This design was run with modified .lib files in place of the original ASAP7 PDK's. Gate delays, capacitances and power were changed (see the excerpt below), so these are not the results of the original ASAP7. The PDK's .lef, .gds and wire RC files are unchanged.

$ cat config.mk
export PLATFORM = asap7
export DESIGN_NAME = led_pwm_fader
export DESIGN_NICKNAME = d
export VERILOG_FILES = /design/src/rtl/led_pwm_fader.sv
export SDC_FILE = /design/constraint.sdc
export NUM_CORES = 1
export LEC_CHECK = 0
export BUFFER_PORTS_ARGS = -buffer_cell BUFx2_ASAP7_75t_R
export CAP_MARGIN = 10
export CORE_UTILIZATION = 45
export CORNER = TC
export DETAILED_ROUTE_END_ITERATION = 10
export HOLD_SLACK_MARGIN = 3.0
export SLEW_MARGIN = 20
export SYNTH_ARGS = -nofsm -noshare
export SYNTH_HDL_FRONTEND = slang
export SYNTH_SLANG_ARGS = --single-unit
export TC_NLDM_LIB_FILES = /design/modified/asap7sc7p5t_AO_RVT_TT_nldm_211120.lib /design/modified/asap7sc7p5t_INVBUF_RVT_TT_nldm_220122.lib /design/modified/asap7sc7p5t_OA_RVT_TT_nldm_211120.lib /design/modified/asap7sc7p5t_SIMPLE_RVT_TT_nldm_211120.lib /design/modified/asap7sc7p5t_SEQ_RVT_TT_nldm_220123.lib
$ cat constraint.sdc
# times in ps, capacitances in fF
create_clock -name clk -period 1847 [get_ports clk]
set_input_delay 184.7 -clock clk [delete_from_list [all_inputs] [get_ports clk]]
set_output_delay 184.7 -clock clk [all_outputs]
set_load 5 [all_outputs]
$ cat src/rtl/led_pwm_fader.sv
// led_pwm_fader: per-LED PWM driver that fades each LED toward its target brightness.
// Latency: pattern_in registered once; levels move on fade ticks; leds_out/fade_busy registered.
// Backpressure: none; pattern_in and max_level are level-sampled continuously.
//
// Ports:
//   clk        system clock
//   rst_n      asynchronous active-low reset
//   pattern_in 8-bit on/off pattern, bit i drives LED i
//   max_level  brightness ceiling used as the "on" target (unregistered)
//   leds_out   PWM-modulated LED drive (registered)
//   fade_busy  high while any LED level differs from its target (registered, one cycle behind)
module led_pwm_fader #(
  parameter int CLK_FREQ  = 25_000_000,
  parameter int FADE_DIV  = CLK_FREQ / 1000,
  parameter int FADE_STEP = 8
) (
  input  logic       clk,
  input  logic       rst_n,
  input  logic [7:0] pattern_in,
  input  logic [7:0] max_level,
  output logic [7:0] leds_out,
  output logic       fade_busy
);

  // Tick counter needs at least one bit even when FADE_DIV == 1.
  localparam int            TW        = (FADE_DIV > 1) ? $clog2(FADE_DIV) : 1;
  localparam logic [TW-1:0] TICK_LAST = TW'(FADE_DIV - 1);
  localparam logic [8:0]    STEP9     = 9'(FADE_STEP);

  logic [7:0]    pat_q;
  logic [7:0]    pwm_cnt_q;
  logic [7:0]    pwm_cnt_d;
  logic [TW-1:0] tick_cnt_q;
  logic [TW-1:0] tick_cnt_d;
  logic          tick;

  logic [7:0] level_q [8];
  logic [7:0] level_d [8];
  logic [7:0] target  [8];
  logic [8:0] up_diff [8];
  logic [8:0] dn_diff [8];

  logic [7:0] leds_q;
  logic [7:0] leds_d;
  logic       busy_q;
  logic       busy_d;

  always_comb begin
    tick       = (tick_cnt_q == TICK_LAST);
    tick_cnt_d = tick ? '0 : tick_cnt_q + 1'b1;
    pwm_cnt_d  = pwm_cnt_q + 8'd1;
    busy_d     = 1'b0;
    leds_d     = '0;
    for (int i = 0; i < 8; i++) begin
      target[i]  = pat_q[i] ? max_level : 8'd0;
      // 9-bit differences so the step clamp can never wrap.
      up_diff[i] = {1'b0, target[i]} - {1'b0, level_q[i]};
      dn_diff[i] = {1'b0, level_q[i]} - {1'b0, target[i]};
      level_d[i] = level_q[i];
      // Compare uses the pre-update level, so a tick on a PWM wrap has no interaction.
      leds_d[i]  = (level_q[i] > pwm_cnt_q);
      busy_d     = busy_d | (level_q[i] != target[i]);
      if (tick) begin
        if (level_q[i] < target[i]) begin
          level_d[i] = level_q[i] + ((up_diff[i] > STEP9) ? STEP9[7:0] : up_diff[i][7:0]);
        end else if (level_q[i] > target[i]) begin
          level_d[i] = level_q[i] - ((dn_diff[i] > STEP9) ? STEP9[7:0] : dn_diff[i][7:0]);
        end
      end
    end
  end

  always_ff @(posedge clk or negedge rst_n) begin
    if (!rst_n) begin
      pat_q      <= '0;
      pwm_cnt_q  <= '0;
      tick_cnt_q <= '0;
      leds_q     <= '0;
      busy_q     <= 1'b0;
      for (int i = 0; i < 8; i++) begin
        level_q[i] <= '0;
      end
    end else begin
      pat_q      <= pattern_in;
      pwm_cnt_q  <= pwm_cnt_d;
      tick_cnt_q <= tick_cnt_d;
      leds_q     <= leds_d;
      busy_q     <= busy_d;
      for (int i = 0; i < 8; i++) begin
        level_q[i] <= level_d[i];
      end
    end
  end

  assign leds_out  = leds_q;
  assign fade_busy = busy_q;

endmodule
$ cat asap7_excerpts/config.mk
# From asap7/config.mk (excerpt)
# The design's config.mk overrides what is set with ?=.
export DONT_USE_CELLS          = *x1p*_ASAP7* *xp*_ASAP7*
export DONT_USE_CELLS          += SDF* ICG*
export PLACE_DENSITY ?= 0.60
export MIN_ROUTING_LAYER       ?= M2
export MIN_CLK_ROUTING_LAYER   ?= M4
export MAX_ROUTING_LAYER       ?= M7
$ cat asap7_excerpts/tech.lef
# From asap7/lef/asap7_tech_1x_201209.lef (excerpt)
LAYER M2
  TYPE ROUTING ;
  DIRECTION HORIZONTAL ;
  WIDTH 0.018 ;
  PITCH 0.045 0.036 ;
END M2
LAYER M3
  TYPE ROUTING ;
  DIRECTION VERTICAL ;
  PITCH 0.036 ;
  WIDTH 0.018 ;
END M3
LAYER M4
  TYPE ROUTING ;
  DIRECTION HORIZONTAL ;
  PITCH 0.048 ;
  WIDTH 0.024 ;
END M4
LAYER M5
  TYPE ROUTING ;
  DIRECTION VERTICAL ;
  PITCH 0.048 ;
  WIDTH 0.024 ;
END M5
LAYER M6
  TYPE ROUTING ;
  DIRECTION HORIZONTAL ;
  PITCH 0.064 ;
  WIDTH 0.032 ;
END M6
LAYER M7
  TYPE ROUTING ;
  DIRECTION VERTICAL ;
  PITCH 0.064 ;
  WIDTH 0.032 ;
  TYPE ROUTING ;
  DIRECTION VERTICAL ;
END M7
# From asap7/lef/asap7sc7p5t_28_R_1x_220121a.lef (excerpt)
SITE asap7sc7p5t
  CLASS CORE ;
  SIZE 0.054 BY 0.270 ;
END asap7sc7p5t
$ cat asap7_excerpts/setRC.tcl
# From asap7/setRC.tcl (excerpt)
# Resistance in kohm and capacitance in fF, per um of wire. Final timing uses extracted values instead.
set_layer_rc -layer M2 -resistance 4.62311E-02 -capacitance 1.84542E-01
set_layer_rc -layer M3 -resistance 3.63251E-02 -capacitance 1.53955E-01
set_layer_rc -layer M4 -resistance 2.03083E-02 -capacitance 1.89434E-01
set_layer_rc -layer M5 -resistance 1.93005E-02 -capacitance 1.71593E-01
set_layer_rc -layer M6 -resistance 1.18619E-02 -capacitance 1.76146E-01
set_layer_rc -layer M7 -resistance 1.25311E-02 -capacitance 1.47030E-01
set_wire_rc -signal -resistance 3.23151E-02 -capacitance 1.73323E-01
set_wire_rc -clock -resistance 5.13971E-02 -capacitance 1.44549E-01
$ cat asap7_excerpts/modified/cells.lib
/* modified .lib: these are not the original PDK's values */
/* An excerpt, not the whole library; the values are the modified ones that the flow read. Cells:
   for some kinds of gate, the type with the most instances after synthesis (run 1). It also covers
   part of the worst setup path after synthesis (run 1). Some of that path's arcs have their delay
   table, with only the index points near the path's slews and loads. Where several tables fit an
   arc's edges, the slowest sets its delay; tables that set no delay on this path are left out.
   Further tables are examples, with their first few index points only. All files have the units and
   conditions of the first. Other cells, attributes and tables are omitted. */
/* /design/modified/asap7sc7p5t_AO_RVT_TT_nldm_211120.lib (modified) */
library (asap7sc7p5t_AO_RVT_TT_nldm_211120) {
  delay_model : table_lookup;
  capacitive_load_unit (1,ff);
  leakage_power_unit : "1pW";
  time_unit : "1ps";
  voltage_unit : "1V";
  input_threshold_pct_fall : 50;
  input_threshold_pct_rise : 50;
  nom_voltage : 0.7;
  output_threshold_pct_fall : 50;
  output_threshold_pct_rise : 50;
  slew_lower_threshold_pct_fall : 10;
  slew_lower_threshold_pct_rise : 10;
  slew_upper_threshold_pct_fall : 90;
  slew_upper_threshold_pct_rise : 90;
  lu_table_template (delay_template_7x7_x1) {
    variable_1 : input_net_transition;
    variable_2 : total_output_net_capacitance;
  }
  power_lut_template (power_template_7x7_x1) {
    variable_1 : input_transition_time;
    variable_2 : total_output_net_capacitance;
  }
  cell (AO21x1_ASAP7_75t_R) {
    area : 0.08748;
    leakage_power () {
      value : 63.0932;
    }
    pin (Y) {
      direction : output;
      function : "(A1 * A2) + (B)";
      max_capacitance : 46.08;
      internal_power () {
        related_pin : "B";
        when : "(!A1 * !A2)";
        rise_power (power_template_7x7_x1) {
          index_1 ("5, 10");
          index_2 ("0.72, 1.44");
          values ( \
            "0.0869219, 0.0904084", \
            "0.0833443, 0.0866338" \
          );
        }
      }
    }
    pin (A1) {
      direction : input;
      capacitance : 0.528224;
    }
    pin (A2) {
      direction : input;
      capacitance : 0.541519;
    }
    pin (B) {
      direction : input;
      capacitance : 0.5422;
    }
  }
  cell (AOI21x1_ASAP7_75t_R) {
    area : 0.11664;
    pin (Y) {
      direction : output;
      function : "(!A1 * !B) + (!A2 * !B)";
      max_capacitance : 23.04;
      timing () {
        related_pin : "A2";
        timing_sense : negative_unate;
        timing_type : combinational;
        cell_rise (delay_template_7x7_x1) {
          index_1 ("10, 20");
          index_2 ("1.44, 2.88, 5.76");
          values ( \
            "18.6904, 25.9247, 40.35", \
            "22.1489, 29.4342, 43.8532" \
          );
        }
      }
    }
    pin (A1) {
      direction : input;
      capacitance : 1.05689;
    }
    pin (A2) {
      direction : input;
      capacitance : 0.915125;
    }
    pin (B) {
      direction : input;
      capacitance : 1.07765;
    }
  }
}
/* /design/modified/asap7sc7p5t_INVBUF_RVT_TT_nldm_220122.lib (modified) */
library (asap7sc7p5t_INVBUF_RVT_TT_nldm_211120) {
  lu_table_template (delay_template_7x7_x1) {
    variable_1 : input_net_transition;
    variable_2 : total_output_net_capacitance;
  }
  cell (BUFx2_ASAP7_75t_R) {
    area : 0.0729;
    leakage_power () {
      value : 88.6769;
    }
    pin (Y) {
      direction : output;
      function : "A";
      max_capacitance : 92.16;
    }
    pin (A) {
      direction : input;
      capacitance : 0.662506;
    }
  }
  cell (BUFx3_ASAP7_75t_R) {
    area : 0.08748;
    pin (Y) {
      direction : output;
      function : "A";
      max_capacitance : 92.16;
      timing () {
        related_pin : "A";
        timing_sense : positive_unate;
        timing_type : combinational;
        cell_fall (delay_template_7x7_x1) {
          index_1 ("5, 10, 20");
          index_2 ("5.76, 11.52, 23.04");
          values ( \
            "27.3767, 35.4232, 50.7774", \
            "29.4316, 37.5054, 52.8693", \
            "33.8471, 41.7161, 57.0658" \
          );
        }
      }
    }
    pin (A) {
      direction : input;
      capacitance : 0.780692;
    }
  }
  cell (INVx1_ASAP7_75t_R) {
    area : 0.04374;
    leakage_power () {
      value : 21.4867;
    }
    pin (Y) {
      direction : output;
      function : "!A";
      max_capacitance : 46.08;
      timing () {
        related_pin : "A";
        timing_sense : negative_unate;
        timing_type : combinational;
        cell_fall (delay_template_7x7_x1) {
          index_1 ("20, 40, 80");
          index_2 ("0.72, 1.44, 2.88");
          values ( \
            "13.9464, 18.4565, 25.3943", \
            "18.3112, 24.5952, 33.9248", \
            "23.9534, 32.7307, 45.8113" \
          );
        }
      }
    }
    pin (A) {
      direction : input;
      capacitance : 0.632327;
    }
  }
}
/* /design/modified/asap7sc7p5t_OA_RVT_TT_nldm_211120.lib (modified) */
library (asap7sc7p5t_OA_RVT_TT_nldm_211120) {
  lu_table_template (delay_template_7x7_x1) {
    variable_1 : input_net_transition;
    variable_2 : total_output_net_capacitance;
  }
  cell (OA211x2_ASAP7_75t_R) {
    area : 0.11664;
    pin (Y) {
      direction : output;
      function : "(A1 * B * C) + (A2 * B * C)";
      max_capacitance : 92.16;
      timing () {
        related_pin : "C";
        timing_sense : positive_unate;
        timing_type : combinational;
        when : "(A1 * A2 * B)";
        cell_fall (delay_template_7x7_x1) {
          index_1 ("20, 40, 80");
          index_2 ("1.44, 2.88");
          values ( \
            "37.8936, 41.5603", \
            "44.7966, 48.4579", \
            "57.6822, 61.403" \
          );
        }
      }
    }
    pin (A1) {
      direction : input;
      capacitance : 0.614996;
    }
    pin (A2) {
      direction : input;
      capacitance : 0.651304;
    }
    pin (B) {
      direction : input;
      capacitance : 0.496203;
    }
    pin (C) {
      direction : input;
      capacitance : 0.509612;
    }
  }
  cell (OA21x2_ASAP7_75t_R) {
    area : 0.10206;
    leakage_power () {
      value : 87.1328;
    }
    pin (Y) {
      direction : output;
      function : "(A1 * B) + (A2 * B)";
      max_capacitance : 92.16;
    }
    pin (A1) {
      direction : input;
      capacitance : 0.698902;
    }
    pin (A2) {
      direction : input;
      capacitance : 0.736963;
    }
    pin (B) {
      direction : input;
      capacitance : 0.721544;
    }
  }
}
/* /design/modified/asap7sc7p5t_SIMPLE_RVT_TT_nldm_211120.lib (modified) */
library (asap7sc7p5t_SIMPLE_RVT_TT_nldm_211120) {
  lu_table_template (delay_template_7x7_x1) {
    variable_1 : input_net_transition;
    variable_2 : total_output_net_capacitance;
  }
  power_lut_template (power_template_7x7_x1) {
    variable_1 : input_transition_time;
    variable_2 : total_output_net_capacitance;
  }
  cell (AND2x2_ASAP7_75t_R) {
    area : 0.08748;
    leakage_power () {
      value : 118.331;
    }
    pin (Y) {
      direction : output;
      function : "(A * B)";
      max_capacitance : 92.16;
    }
    pin (A) {
      direction : input;
      capacitance : 0.483326;
    }
    pin (B) {
      direction : input;
      capacitance : 0.526322;
    }
  }
  cell (AND3x1_ASAP7_75t_R) {
    area : 0.08748;
    pin (Y) {
      direction : output;
      function : "(A * B * C)";
      max_capacitance : 46.08;
      timing () {
        related_pin : "A";
        timing_sense : positive_unate;
        timing_type : combinational;
        cell_fall (delay_template_7x7_x1) {
          index_1 ("20, 40");
          index_2 ("0.72, 1.44");
          values ( \
            "27.1002, 30.9268", \
            "33.6579, 37.6588" \
          );
        }
      }
    }
    pin (A) {
      direction : input;
      capacitance : 0.589755;
    }
    pin (B) {
      direction : input;
      capacitance : 0.553015;
    }
    pin (C) {
      direction : input;
      capacitance : 0.55229;
    }
  }
  cell (FAx1_ASAP7_75t_R) {
    area : 0.20412;
    pin (CON) {
      direction : output;
      function : "(!A * !B) + (!A * !CI) + (!B * !CI)";
      max_capacitance : 46.08;
      timing () {
        related_pin : "CI";
        timing_sense : negative_unate;
        timing_type : combinational;
        when : "(A * !B)";
        cell_fall (delay_template_7x7_x1) {
          index_1 ("10, 20, 40");
          index_2 ("0.72, 1.44, 2.88, 5.76, 11.52");
          values ( \
            "13.7295, 17.459, 24.7638, 39.2486, 68.0705", \
            "16.4302, 20.1832, 27.5704, 41.9699, 70.9094", \
            "21.2642, 25.8206, 33.2025, 47.7758, 76.6493" \
          );
        }
      }
    }
    pin (SN) {
      direction : output;
      function : "(A * B * !CI) + (A * !B * CI) + (!A * B * CI) + (!A * !B * !CI)";
      max_capacitance : 46.08;
    }
    pin (A) {
      direction : input;
      capacitance : 2.53947;
    }
    pin (B) {
      direction : input;
      capacitance : 2.77543;
    }
    pin (CI) {
      direction : input;
      capacitance : 2.0773;
    }
  }
  cell (MAJx2_ASAP7_75t_R) {
    area : 0.13122;
    leakage_power () {
      value : 147.481;
    }
    pin (Y) {
      direction : output;
      function : "(A * B) + (A * C) + (B * C)";
      max_capacitance : 92.16;
    }
    pin (A) {
      direction : input;
      capacitance : 0.830689;
    }
    pin (B) {
      direction : input;
      capacitance : 1.56752;
    }
    pin (C) {
      direction : input;
      capacitance : 1.33302;
    }
  }
  cell (NAND2x1_ASAP7_75t_R) {
    area : 0.08748;
    leakage_power () {
      value : 48.3548;
    }
    pin (Y) {
      direction : output;
      function : "(!A) + (!B)";
      max_capacitance : 46.08;
      timing () {
        related_pin : "B";
        timing_sense : negative_unate;
        timing_type : combinational;
        cell_rise (delay_template_7x7_x1) {
          index_1 ("20, 40");
          index_2 ("0.72, 1.44");
          values ( \
            "21.6927, 27.3512", \
            "28.9747, 36.695" \
          );
        }
      }
    }
    pin (A) {
      direction : input;
      capacitance : 1.31694;
    }
    pin (B) {
      direction : input;
      capacitance : 1.31714;
    }
  }
  cell (NOR2x1_ASAP7_75t_R) {
    area : 0.08748;
    leakage_power () {
      value : 64.8296;
    }
    pin (Y) {
      direction : output;
      function : "(!A * !B)";
      max_capacitance : 46.08;
      timing () {
        related_pin : "B";
        timing_sense : negative_unate;
        timing_type : combinational;
        cell_fall (delay_template_7x7_x1) {
          index_1 ("20, 40");
          index_2 ("0.72, 1.44, 2.88");
          values ( \
            "12.2662, 15.5758, 20.8604", \
            "16.0422, 20.5531, 27.5145" \
          );
        }
      }
    }
    pin (A) {
      direction : input;
      capacitance : 1.1816;
    }
    pin (B) {
      direction : input;
      capacitance : 1.20027;
    }
  }
  cell (OR3x1_ASAP7_75t_R) {
    area : 0.08748;
    leakage_power () {
      value : 57.2962;
    }
    pin (Y) {
      direction : output;
      function : "(A) + (B) + (C)";
      max_capacitance : 46.08;
    }
    pin (A) {
      direction : input;
      capacitance : 0.597424;
    }
    pin (B) {
      direction : input;
      capacitance : 0.558593;
    }
    pin (C) {
      direction : input;
      capacitance : 0.558881;
    }
  }
  cell (OR4x1_ASAP7_75t_R) {
    area : 0.10206;
    pin (Y) {
      direction : output;
      function : "(A) + (B) + (C) + (D)";
      max_capacitance : 46.08;
      timing () {
        related_pin : "C";
        timing_sense : positive_unate;
        timing_type : combinational;
        cell_fall (delay_template_7x7_x1) {
          index_1 ("10, 20");
          index_2 ("1.44, 2.88");
          values ( \
            "56.7081, 65.8254", \
            "59.5188, 68.6115" \
          );
        }
      }
    }
    pin (A) {
      direction : input;
      capacitance : 0.602137;
    }
    pin (B) {
      direction : input;
      capacitance : 0.557374;
    }
    pin (C) {
      direction : input;
      capacitance : 0.553255;
    }
    pin (D) {
      direction : input;
      capacitance : 0.572904;
    }
  }
  cell (TIEHIx1_ASAP7_75t_R) {
    area : 0.04374;
    leakage_power () {
      value : 0.640088;
    }
    pin (H) {
      direction : output;
      function : "1";
    }
  }
  cell (XNOR2x2_ASAP7_75t_R) {
    area : 0.16038;
    leakage_power () {
      value : 177.403;
    }
    pin (Y) {
      direction : output;
      function : "(A * B) + (!A * !B)";
      max_capacitance : 92.16;
      timing () {
        related_pin : "B";
        timing_sense : positive_unate;
        timing_type : combinational;
        when : "A";
        cell_rise (delay_template_7x7_x1) {
          index_1 ("20, 40, 80");
          index_2 ("1.44, 2.88");
          values ( \
            "36.6742, 41.7373", \
            "44.5754, 49.7085", \
            "55.5443, 60.7792" \
          );
        }
      }
      internal_power () {
        related_pin : "B";
        when : "!A";
        rise_power (power_template_7x7_x1) {
          index_1 ("5, 10, 20");
          index_2 ("1.44, 2.88");
          values ( \
            "0.416237, 0.4229", \
            "0.412872, 0.419258", \
            "0.407917, 0.414303" \
          );
        }
      }
    }
    pin (A) {
      direction : input;
      capacitance : 1.30336;
    }
    pin (B) {
      direction : input;
      capacitance : 1.26007;
    }
  }
}
/* /design/modified/asap7sc7p5t_SEQ_RVT_TT_nldm_220123.lib (modified) */
library (asap7sc7p5t_SEQ_RVT_TT_nldm_220123) {
  lu_table_template (delay_template_7x7) {
    variable_1 : input_net_transition;
    variable_2 : total_output_net_capacitance;
  }
  power_lut_template (passive_power_template_7x1) {
    variable_1 : input_transition_time;
  }
  cell (DFFASRHQNx1_ASAP7_75t_R) {
    area : 0.37908;
    leakage_power () {
      value : 190.446;
    }
    pin (QN) {
      direction : output;
      function : "IQN";
      max_capacitance : 46.08;
      timing () {
        related_pin : "CLK";
        timing_sense : non_unate;
        timing_type : rising_edge;
        cell_rise (delay_template_7x7) {
          index_1 ("5, 10");
          index_2 ("0.72, 1.44, 2.88");
          values ( \
            "56.4146, 62.1199, 71.5018", \
            "58.3118, 64.0152, 73.4034" \
          );
        }
      }
    }
    pin (CLK) {
      direction : input;
      capacitance : 0.583253;
      internal_power () {
        when : "(!D * !RESETN * !SETN * !QN)";
        rise_power (passive_power_template_7x1) {
          index_1 ("5, 10");
          values ( \
            "0.18958, 0.187517" \
          );
        }
      }
    }
    pin (D) {
      direction : input;
      capacitance : 0.707716;
    }
    pin (RESETN) {
      direction : input;
      capacitance : 0.932135;
    }
    pin (SETN) {
      direction : input;
      capacitance : 1.36011;
    }
    ff (IQN,IQNN) {
      clear : "!SETN";
      clocked_on : "CLK";
      next_state : "!D";
      preset : "!RESETN";
    }
  }
}
# results with the modified .lib
Cells and area after synthesis (run 1), for the excerpt's cell types:

Cells by type
* INVx1: count 155, area 6.780 um^2
* AO21x1: count 143, area 12.510 um^2
* XNOR2x2: count 134, area 21.491 um^2
* AND2x2: count 134, area 11.722 um^2
* BUFx2: count 114, area 8.311 um^2
* DFFASRHQNx1: count 104, area 39.424 um^2
* OA21x2: count 104, area 10.614 um^2
* NAND2x1: count 94, area 8.223 um^2
* MAJx2: count 89, area 11.679 um^2
* OA211x2: count 70, area 8.165 um^2
* OR3x1: count 64, area 5.599 um^2
* AND3x1: count 53, area 4.636 um^2
* NOR2x1: count 53, area 4.636 um^2
* OR4x1: count 41, area 4.184 um^2
* FAx1: count 38, area 7.757 um^2
* AOI21x1: count 20, area 2.333 um^2
* BUFx3: count 10, area 0.875 um^2
* TIEHIx1: count 1, area 0.044 um^2
* other types (35): count 321, area 43.434 um^2
* all cells: count 1742, area 212.416 um^2

Worst setup path after synthesis (run 1), arc by arc:

No wires, ideal clock.

* path kind: input -> register
* input arrival: 184.7 ps

Arcs
* BUFx3: arc A -> Y, transitions fall -> fall, slew at the input 0.0 ps, fanout 10, load 7.59 fF, arc delay 27.9 ps, output arrival 212.6 ps
* BUFx2: arc A -> Y, transitions fall -> fall, slew at the input 26.0 ps, fanout 10, load 5.64 fF, arc delay 40.9 ps, output arrival 253.5 ps
* AND3x1: arc A -> Y, transitions fall -> fall, slew at the input 28.5 ps, fanout 1, load 0.55 fF, arc delay 29.0 ps, output arrival 282.4 ps
* OR4x1: arc C -> Y, transitions fall -> fall, slew at the input 12.0 ps, fanout 4, load 2.35 fF, arc delay 63.0 ps, output arrival 345.5 ps
* OA211x2: arc C -> Y, transitions fall -> fall, slew at the input 34.8 ps, fanout 1, load 0.46 fF, arc delay 40.5 ps, output arrival 386.0 ps
* AO221x1: arc C -> Y, transitions fall -> fall, slew at the input 11.0 ps, fanout 3, load 2.16 fF, arc delay 48.2 ps, output arrival 434.3 ps
* OA211x2: arc C -> Y, transitions fall -> fall, slew at the input 28.0 ps, fanout 1, load 0.54 fF, arc delay 38.4 ps, output arrival 472.6 ps
* AO21x1: arc B -> Y, transitions fall -> fall, slew at the input 11.3 ps, fanout 1, load 0.91 fF, arc delay 29.9 ps, output arrival 502.6 ps
* AOI21x1: arc A2 -> Y, transitions fall -> rise, slew at the input 15.2 ps, fanout 1, load 2.07 fF, arc delay 23.7 ps, output arrival 526.3 ps
* FAx1: arc CI -> CON, transitions rise -> fall, slew at the input 35.9 ps, fanout 6, load 6.15 fF, arc delay 48.5 ps, output arrival 574.8 ps
* INVx1: arc A -> Y, transitions fall -> rise, slew at the input 79.0 ps, fanout 5, load 3.77 fF, arc delay 59.7 ps, output arrival 634.5 ps
* AND4x1: arc B -> Y, transitions rise -> rise, slew at the input 70.7 ps, fanout 1, load 1.13 fF, arc delay 61.5 ps, output arrival 696.0 ps
* [... 2 more ...]
* NAND2x1: arc B -> Y, transitions fall -> rise, slew at the input 35.1 ps, fanout 2, load 1.12 fF, arc delay 31.2 ps, output arrival 782.8 ps
* AND4x1: arc D -> Y, transitions rise -> rise, slew at the input 37.2 ps, fanout 1, load 0.63 fF, arc delay 48.3 ps, output arrival 831.1 ps
* INVx1: arc A -> Y, transitions rise -> fall, slew at the input 21.3 ps, fanout 1, load 2.08 fF, arc delay 22.0 ps, output arrival 853.0 ps
* FAx1: arc CI -> CON, transitions fall -> rise, slew at the input 25.6 ps, fanout 3, load 1.81 fF, arc delay 29.4 ps, output arrival 882.4 ps
* AND2x2: arc B -> Y, transitions rise -> rise, slew at the input 51.7 ps, fanout 1, load 0.54 fF, arc delay 41.3 ps, output arrival 923.7 ps
* AO21x1: arc A2 -> Y, transitions rise -> rise, slew at the input 13.4 ps, fanout 2, load 1.94 fF, arc delay 31.8 ps, output arrival 955.5 ps
* NOR2x1: arc B -> Y, transitions rise -> fall, slew at the input 27.4 ps, fanout 2, load 1.15 fF, arc delay 15.9 ps, output arrival 971.4 ps
* INVx1: arc A -> Y, transitions fall -> rise, slew at the input 16.0 ps, fanout 1, load 2.07 fF, arc delay 22.6 ps, output arrival 994.0 ps
* FAx1: arc CI -> CON, transitions rise -> fall, slew at the input 30.3 ps, fanout 1, load 1.30 fF, arc delay 22.3 ps, output arrival 1016.4 ps
* XNOR2x2: arc A -> Y, transitions fall -> rise, slew at the input 43.2 ps, fanout 1, load 0.55 fF, arc delay 47.7 ps, output arrival 1064.0 ps
* AND3x1: arc C -> Y, transitions rise -> rise, slew at the input 15.9 ps, fanout 1, load 1.26 fF, arc delay 40.2 ps, output arrival 1104.2 ps
* XNOR2x2: arc B -> Y, transitions rise -> rise, slew at the input 25.9 ps, fanout 1, load 0.71 fF, arc delay 36.4 ps, output arrival 1140.6 ps

* arrival time: 1140.6 ps
* required time: 1822.5 ps
* path slack: 681.9 ps

# results with the modified .lib
==> results.py, run 1 <==
metrics = {
    "place": {
        "gp_routability_congestion": 0.606,
        "port_buffers": 26,
        "dp_hpwl_um": 3650,
        "post-place-ws_ps": 411,
    },
    "floorplanning": {
        "fp.dieArea_um2": 563,
        "die_height_um": 23.7,
        "floorplan.die.width_um": 23.7,
        "core-area_um2": 468,
        "floorplan.initialDensity": 0.454,
        "floorplan.io_pins": 27,
        "num_rows": 80,
    },
    "timing": {
        "tightest_slew_ps": 244,
        "max_slew_margin": 0.236,
        "final.setup_skew_ps": 6.48,
        "post-route-worst-setup-slack_ps": 484,
        "clock.fmax_mhz": 734,
        "hold_violations": 0,
        "setup_viol_count_final": 0,
        "final-max-slew-violation-count": 0,
        "final_cycle_share": 0.738,
        "min_period_ps": 1363,
        "setup_tns_ps": 0,
        "rsz_0062_raised_after_global_routing": "false",
    },
    "route": {
        "wl_m4_um": 422,
        "route.m3.wl_um": 2590,
        "highest_layer": "M5",
        "drt-m2-wl_um": 1990,
        "route.detailed.wl_per_inst_um": 2.61,
        "antenna_left": 0,
        "wl_um": 5050,
        "vias": 16400,
        "drt_first_pass_iters": 4,
        "drc": 0,
        "vias_per_cell": 8.48,
        "drt_first_iter_violations": 464,
    },
    "synthesis": {
        "async_set_or_reset_flop_fraction_in_the_synthesized_netlist": 1.00,
        "syn-cell-area_um2": 212,
        "synth_most_common_cell": "INVx1",
        "post_synth_num_cell_types": 53,
        "synth.top_cell.area_share": 0.186,
        "synthesized_instance_count": 1742,
        "yosys.area.top_type": "DFFASRHQNx1",
        "ys_warn_count": 1,
        "ranking_of_synthesized_cells_by_area": "DFFASRHQNx1 19%, XNOR2x2 10%, AO21x1 5.9%",
        "syn_avg_cell_area_um2": 0.122,
        "synth-main-ff-cell": "DFFASRHQNx1",
        "post_synthesis_sequential_area_ratio": 0.186,
        "netlist_top_cells_count": "155 x INVx1, 143 x AO21x1, 134 x AND2x2, 134 x XNOR2x2, 114 x BUFx2",
        "postSynthRegisterBits": 104,
    },
    "layout": {
        "multi_input_comb_area_um2": 156,
        "drive_above_1_share": 0.399,
        "area_growth_pct": 2.79,
        "final_nets": 1830,
        "final-seq-area_um2": 39.4,
        "fillcell_total": 2409,
        "insertedDiodeCount": 0,
    },
    "power_and_ir_drop": {
        "p_leak_nw": 120,
        "max-vdd-ir-drop_uv": 424,
        "pwr_density_cell_nw_per_um2": 663,
    },
    "worst_setup_path": {
        "cp_data_required_time_ps": 1907,
        "worstSetupPathType": "in2reg",
        "critical_path.reg2reg.startpoint": "pat_q[1]",
        "cpMaxStageDelayCell": "INVx1",
        "setup.worst_path.start_class": "input port",
        "crit_path_max_incr_delay_ps": 132,
        "endpoint_kind": "register",
        "critPathMaxFanout": 43,
        "launch_point_of_the_worst_path": "max_level[1]",
        "r2r_slack_ps": 604,
        "worst_ep_arrival_time_ps": 1423,
    },
    "clock_network": {
        "clock-sinks": 104,
        "post-cts-setup-buffer-count": 0,
        "ctsLongestPathBuffers": 2,
        "path_clk_slew_ps": 30,
        "insertion_delay_ps": 81,
        "cts.root.buffer_cell": "BUFx8",
        "cts_max_level": 3,
        "tritoncts": "built",
        "cts_hold_repair.buffers": 0,
        "tritoncts_buffers": 9,
        "post_cts_resized": 0,
    },
    "global_routing": {
        "grt_max_degree": 60,
        "grt_pass1_wl_um": 7610,
        "first_global_vias": 14300,
        "overflow": 0,
        "grt_usage": 0.106,
    },
    "outcome": {
        "status": "finished clean",
    },
    "job": {
        "max-cap-violations": 0,
    },
    "worst_hold_path": {
        "min-delay-start": "tick_cnt_q[0]",
        "hold_class": "reg2reg",
    },
}
-- path summary, 6_finish.rpt --
path / cells after the start / to
min in group asynchronous: 1 / level_q[62]
max in group asynchronous: 2 / tick_cnt_q[14]
worst max-delay path: 25 / level_q[53]
worst min register to register: 0 / tick_cnt_q[0]
worst min-delay path: 0 / tick_cnt_q[0]
worst max register to register: 24 / level_q[53]
-- area by class of cell --
type / instances / area share
multi-input combinational: 1350 / 0.716
tie: 104 / 0.0208
sequential: 104 / 0.181
clock buffer: 9 / 0.00721
inverter: 160 / 0.0326
timing repair buffer: 45 / 0.0168
clock inverter: 7 / 0.00494
tap: 160 / 0.0214
-- metal layers --
metal | up-vias | track usage
M1 | 6000 | -
M2 | 9527 | 0.254
M3 | 885 | 0.226
M4 | 36 | 0.0188
M5 | 0 | 0.0120
M6 | 0 | 0
M7 | - | 0
-- worst max-delay path: cells and delay by family --
family / cells / cell delay [ps]
AND/OR/NAND/NOR: 8 / 384
XOR/XNOR: 2 / 100
adder cells (fa/ha/maj): 3 / 208
buffers and inverters: 6 / 311
AO/OA/AOI/OAI: 6 / 214
-- metrics by stage --
step	instances	area [um^2]	hold WS, ps	power [mW]	util
detailed placement	1923	216	68.4	0.0937	0.461
global placement	1923	216	67.6	0.0936	0.461
CTS	1939	218	69.7	0.145	0.467
finish	1939	218	69.5	0.145	0.467
global route	1939	218	72.0	0.150	0.467
floorplan	1845	217	52.6	0.0868	-
-- state kept, by name, summed over array words and instances (netlist names) --
signal      cells
pwm_cnt_q       8
leds_out        8
tick_cnt_q     15
fade_busy       1
level_q        64
pat_q           8
-- power by group --
| group | switching, mW | internal [mW] | total, mW |
|---|---|---|---|
| Clock | 0.0338 | 0.0178 | 0.0516 |
| Combinational | 0.0369 | 0.0227 | 0.0597 |
| Sequential | 0.00124 | 0.0322 | 0.0335 |
-- logic make-up after synthesis --
kind of cell,Yosys count,synth area share
AO/OA/AOI/OAI,498,0.269
XOR/XNOR,176,0.133
adder cells (fa/ha/maj),127,0.0915
buffers and inverters,287,0.0785
flip-flops,104,0.186
other,1,0.000206
AND/OR/NAND/NOR,549,0.242
-- cell usage in the layout (no fill, tap or decap), types with 25 or more instances in the layout --
| cell type | instances |
|---|---|
| AND4x1 | 31 |
| XNOR2x2 | 134 |
| AO21x1 | 143 |
| AO22x1 | 31 |
| AND2x2 | 134 |
| MAJx2 | 89 |
| OR2x2 | 34 |
| NOR2x1 | 53 |
| BUFx2 | 25 |
| OR4x1 | 41 |
| AND3x1 | 53 |
| OA211x2 | 70 |
| OAI21x1 | 38 |
| XOR2x2 | 37 |
| OR3x1 | 64 |
| FAx1 | 38 |
| OA21x2 | 104 |
| DFFASRHQNx1 | 104 |
| TIEHIx1 | 104 |
| NAND2x1 | 94 |
| INVx1 | 155 |
Power figures use the tool's default switching activity.
==> run 2, diff against run 1 <==
==> constraint.sdc (replaced) <==
# times in ps, capacitances in fF
create_clock -name clk -period 1213 [get_ports clk]
set_input_delay 121.3 -clock clk [delete_from_list [all_inputs] [get_ports clk]]
set_output_delay 121.3 -clock clk [all_outputs]
set_load 5 [all_outputs]
# results with the modified .lib
==> run 2 against run 1 <==
  * Sequential power rose by 50%
  * Cell count rose by 1.2%
  * Combinational power rose by 56%
  * Sequential share of layout area fell by 0.21 points
  * Global-route usage rose by 0.49 points
  * Largest power group unchanged
  * Power rose by 51%
==> results.py, run 2 (same netlist as run 1, synthesis figures left out) <==
metrics = {
    "global_routing": {
        "first_global_vias": 14200,
        "grt_usage": 0.111,
        "grt_max_degree": 74,
        "grt_pass1_wl_um": 7870,
        "overflow": 0,
    },
    "worst_setup_path": {
        "launch_point_of_the_worst_path": "pat_q[5]",
        "worstSetupPathType": "reg2reg",
        "critPathMaxFanout": 27,
        "worst_ep_arrival_time_ps": 1218,
        "r2r_cells": 25,
        "endpoint_kind": "register",
        "r2r_slack_ps": 68,
        "crit_end": "level_q[21]",
        "setup.worst_path.start_class": "register",
        "r2r_end": "level_q[21]",
        "cp_data_required_time_ps": 1286,
        "critical_path.reg2reg.startpoint": "pat_q[5]",
    },
    "timing": {
        "final_cycle_share": 0.944,
        "min_period_ps": 1145,
        "hold_violations": 0,
        "final.setup_skew_ps": 5.85,
        "max_slew_margin": 0.253,
        "tightest_slew_ps": 239,
        "setup_viol_count_final": 0,
        "clock.fmax_mhz": 873,
        "final-max-slew-violation-count": 0,
        "rsz_0062_raised_after_global_routing": "false",
        "setup_tns_ps": 0,
        "fin_hold_ws_ps": 40.3,
    },
    "route": {
        "vias": 16500,
        "route.detailed.wl_per_inst_um": 2.68,
        "wl_um": 5260,
        "vias_per_cell": 8.40,
        "drt_first_pass_iters": 4,
        "antenna_left": 0,
        "drc": 0,
        "drt_first_iter_violations": 359,
    },
    "clock_network": {
        "clock-sinks": 104,
        "post-cts-setup-buffer-count": 0,
        "cts.root.buffer_cell": "BUFx8",
        "cts_max_level": 3,
        "path_clk_slew_ps": 30,
        "cts_hold_repair.buffers": 0,
        "tritoncts_buffers": 9,
        "ctsLongestPathBuffers": 2,
        "insertion_delay_ps": 79,
        "tritoncts": "built",
        "post_cts_resized": 0,
    },
    "power_and_ir_drop": {
        "combinationalPowerShare": 0.424,
        "pwr_density_cell_nw_per_um2": 993,
        "switching_share": 0.493,
        "clock_power_frac": 0.346,
        "sequentialPowerShare": 0.230,
        "max-vdd-ir-drop_uv": 933,
        "design_power_total_mw": 0.219,
        "p_sw_mw": 0.108,
        "internal_dissipation_mw": 0.111,
        "p_leak_nw": 122,
    },
    "layout": {
        "mostFrequentLayoutCell": "INVx1",
        "largest_reg_flops": 64,
        "layout.cells.non_filler": 1962,
        "max_flop_register": "level_q",
        "reg.largest.list": "level_q x64, tick_cnt_q x15",
        "insertedDiodeCount": 0,
        "most-common-layout-cells": "155 x INVx1, 143 x AO21x1, 134 x AND2x2, 134 x XNOR2x2",
        "drive_above_1_share": 0.406,
        "final_nets": 1853,
        "fillcell_total": 2493,
        "post-route-cell-area_um2": 221,
        "area_growth_pct": 3.97,
    },
    "floorplanning": {
        "die_height_um": 23.7,
        "floorplan.initialDensity": 0.454,
        "floorplan.io_pins": 27,
        "num_rows": 80,
        "core-area_um2": 468,
        "fp.dieArea_um2": 563,
        "floorplan.die.width_um": 23.7,
    },
    "place": {
        "gp_routability_congestion": 0.610,
        "placed_cells_incl_taps": 1944,
        "port_buffers": 26,
        "post_dp_cell_area_um2": 218,
        "dp_hpwl_um": 3840,
    },
    "job": {
        "max-cap-violations": 0,
    },
    "worst_hold_path": {
        "hold_class": "in2reg",
    },
    "outcome": {
        "status": "finished clean",
    },
}
run 2: routing by layer:
metal	GRT usage	wire length, um	vias to the layer above	part of all wire
M1	-	-	6048	-
M2	0.273	2100	9407	0.40
M3	0.218	2530	974	0.48
M4	0.0241	496	57	0.094
M5	0.0247	126	2	0.024
M6	0	3	0	0.00057
M7	0	0	-	0
run 2: worst min path at each step:
stage	start	end	cells after the start
3_3_place_gp	tick_cnt_q[0]	tick_cnt_q[0]	0
3_5_place_dp	tick_cnt_q[0]	tick_cnt_q[0]	0
5_1_grt	pattern_in[6]	pat_q[6]	1
6_report	pattern_in[6]	pat_q[6]	1
2_1_floorplan	pwm_cnt_q[0]	pwm_cnt_q[0]	0
4_1_cts	pattern_in[1]	pat_q[1]	1
run 2: layout make-up:
| type | instances | area (um^2) | share of cell area |
|---|---|---|---|
| Clock inverter | 7 | 1.34 | 0.00607 |
| Inverter | 160 | 7.12 | 0.0322 |
| Multi-Input combinational cell | 1350 | 156 | 0.708 |
| Timing Repair Buffer | 68 | 5.90 | 0.0267 |
| Tie cell | 104 | 4.55 | 0.0206 |
| Clock buffer | 9 | 1.57 | 0.00713 |
| Sequential cell | 104 | 39.4 | 0.179 |
| Tap cell | 160 | 4.67 | 0.0211 |
run 2: power groups by stage:
stage               clock network (mW)  logic, mW  registers, mW
global placement                     0     0.0918         0.0521
global route                    0.0815     0.0968         0.0504
floorplan                            0     0.0807         0.0515
finish                          0.0759     0.0929         0.0504
CTS                             0.0780     0.0923         0.0504
detailed placement                   0     0.0920         0.0521
run 2: worst max-delay path, stage by stage (launching register included):
cell and delay, ps:
DFFASRHQNx1 101, INVx1 60, BUFx3 70, AO21x1 54, AO22x1 42, AO221x1 49, OA211x2 40, AO21x1 32
AOI21x1 25, FAx1 53, INVx1 66, AND4x1 66, OA221x2 30, NAND2x1 28, NAND2x1 34, AND4x1 50
INVx1 22, FAx1 31, AND2x2 42, AO21x1 32, NOR2x1 17, INVx1 24, FAx1 24, XNOR2x2 48
AND3x1 41, XNOR2x2 52
run 2: per-stage QoR:
step                setup WS (ps)  utilization
global route                 29.4        0.472
CTS                          75.8        0.472
global placement             65.5        0.465
floorplan                     111            -
finish                       67.7        0.472
detailed placement           50.2        0.465
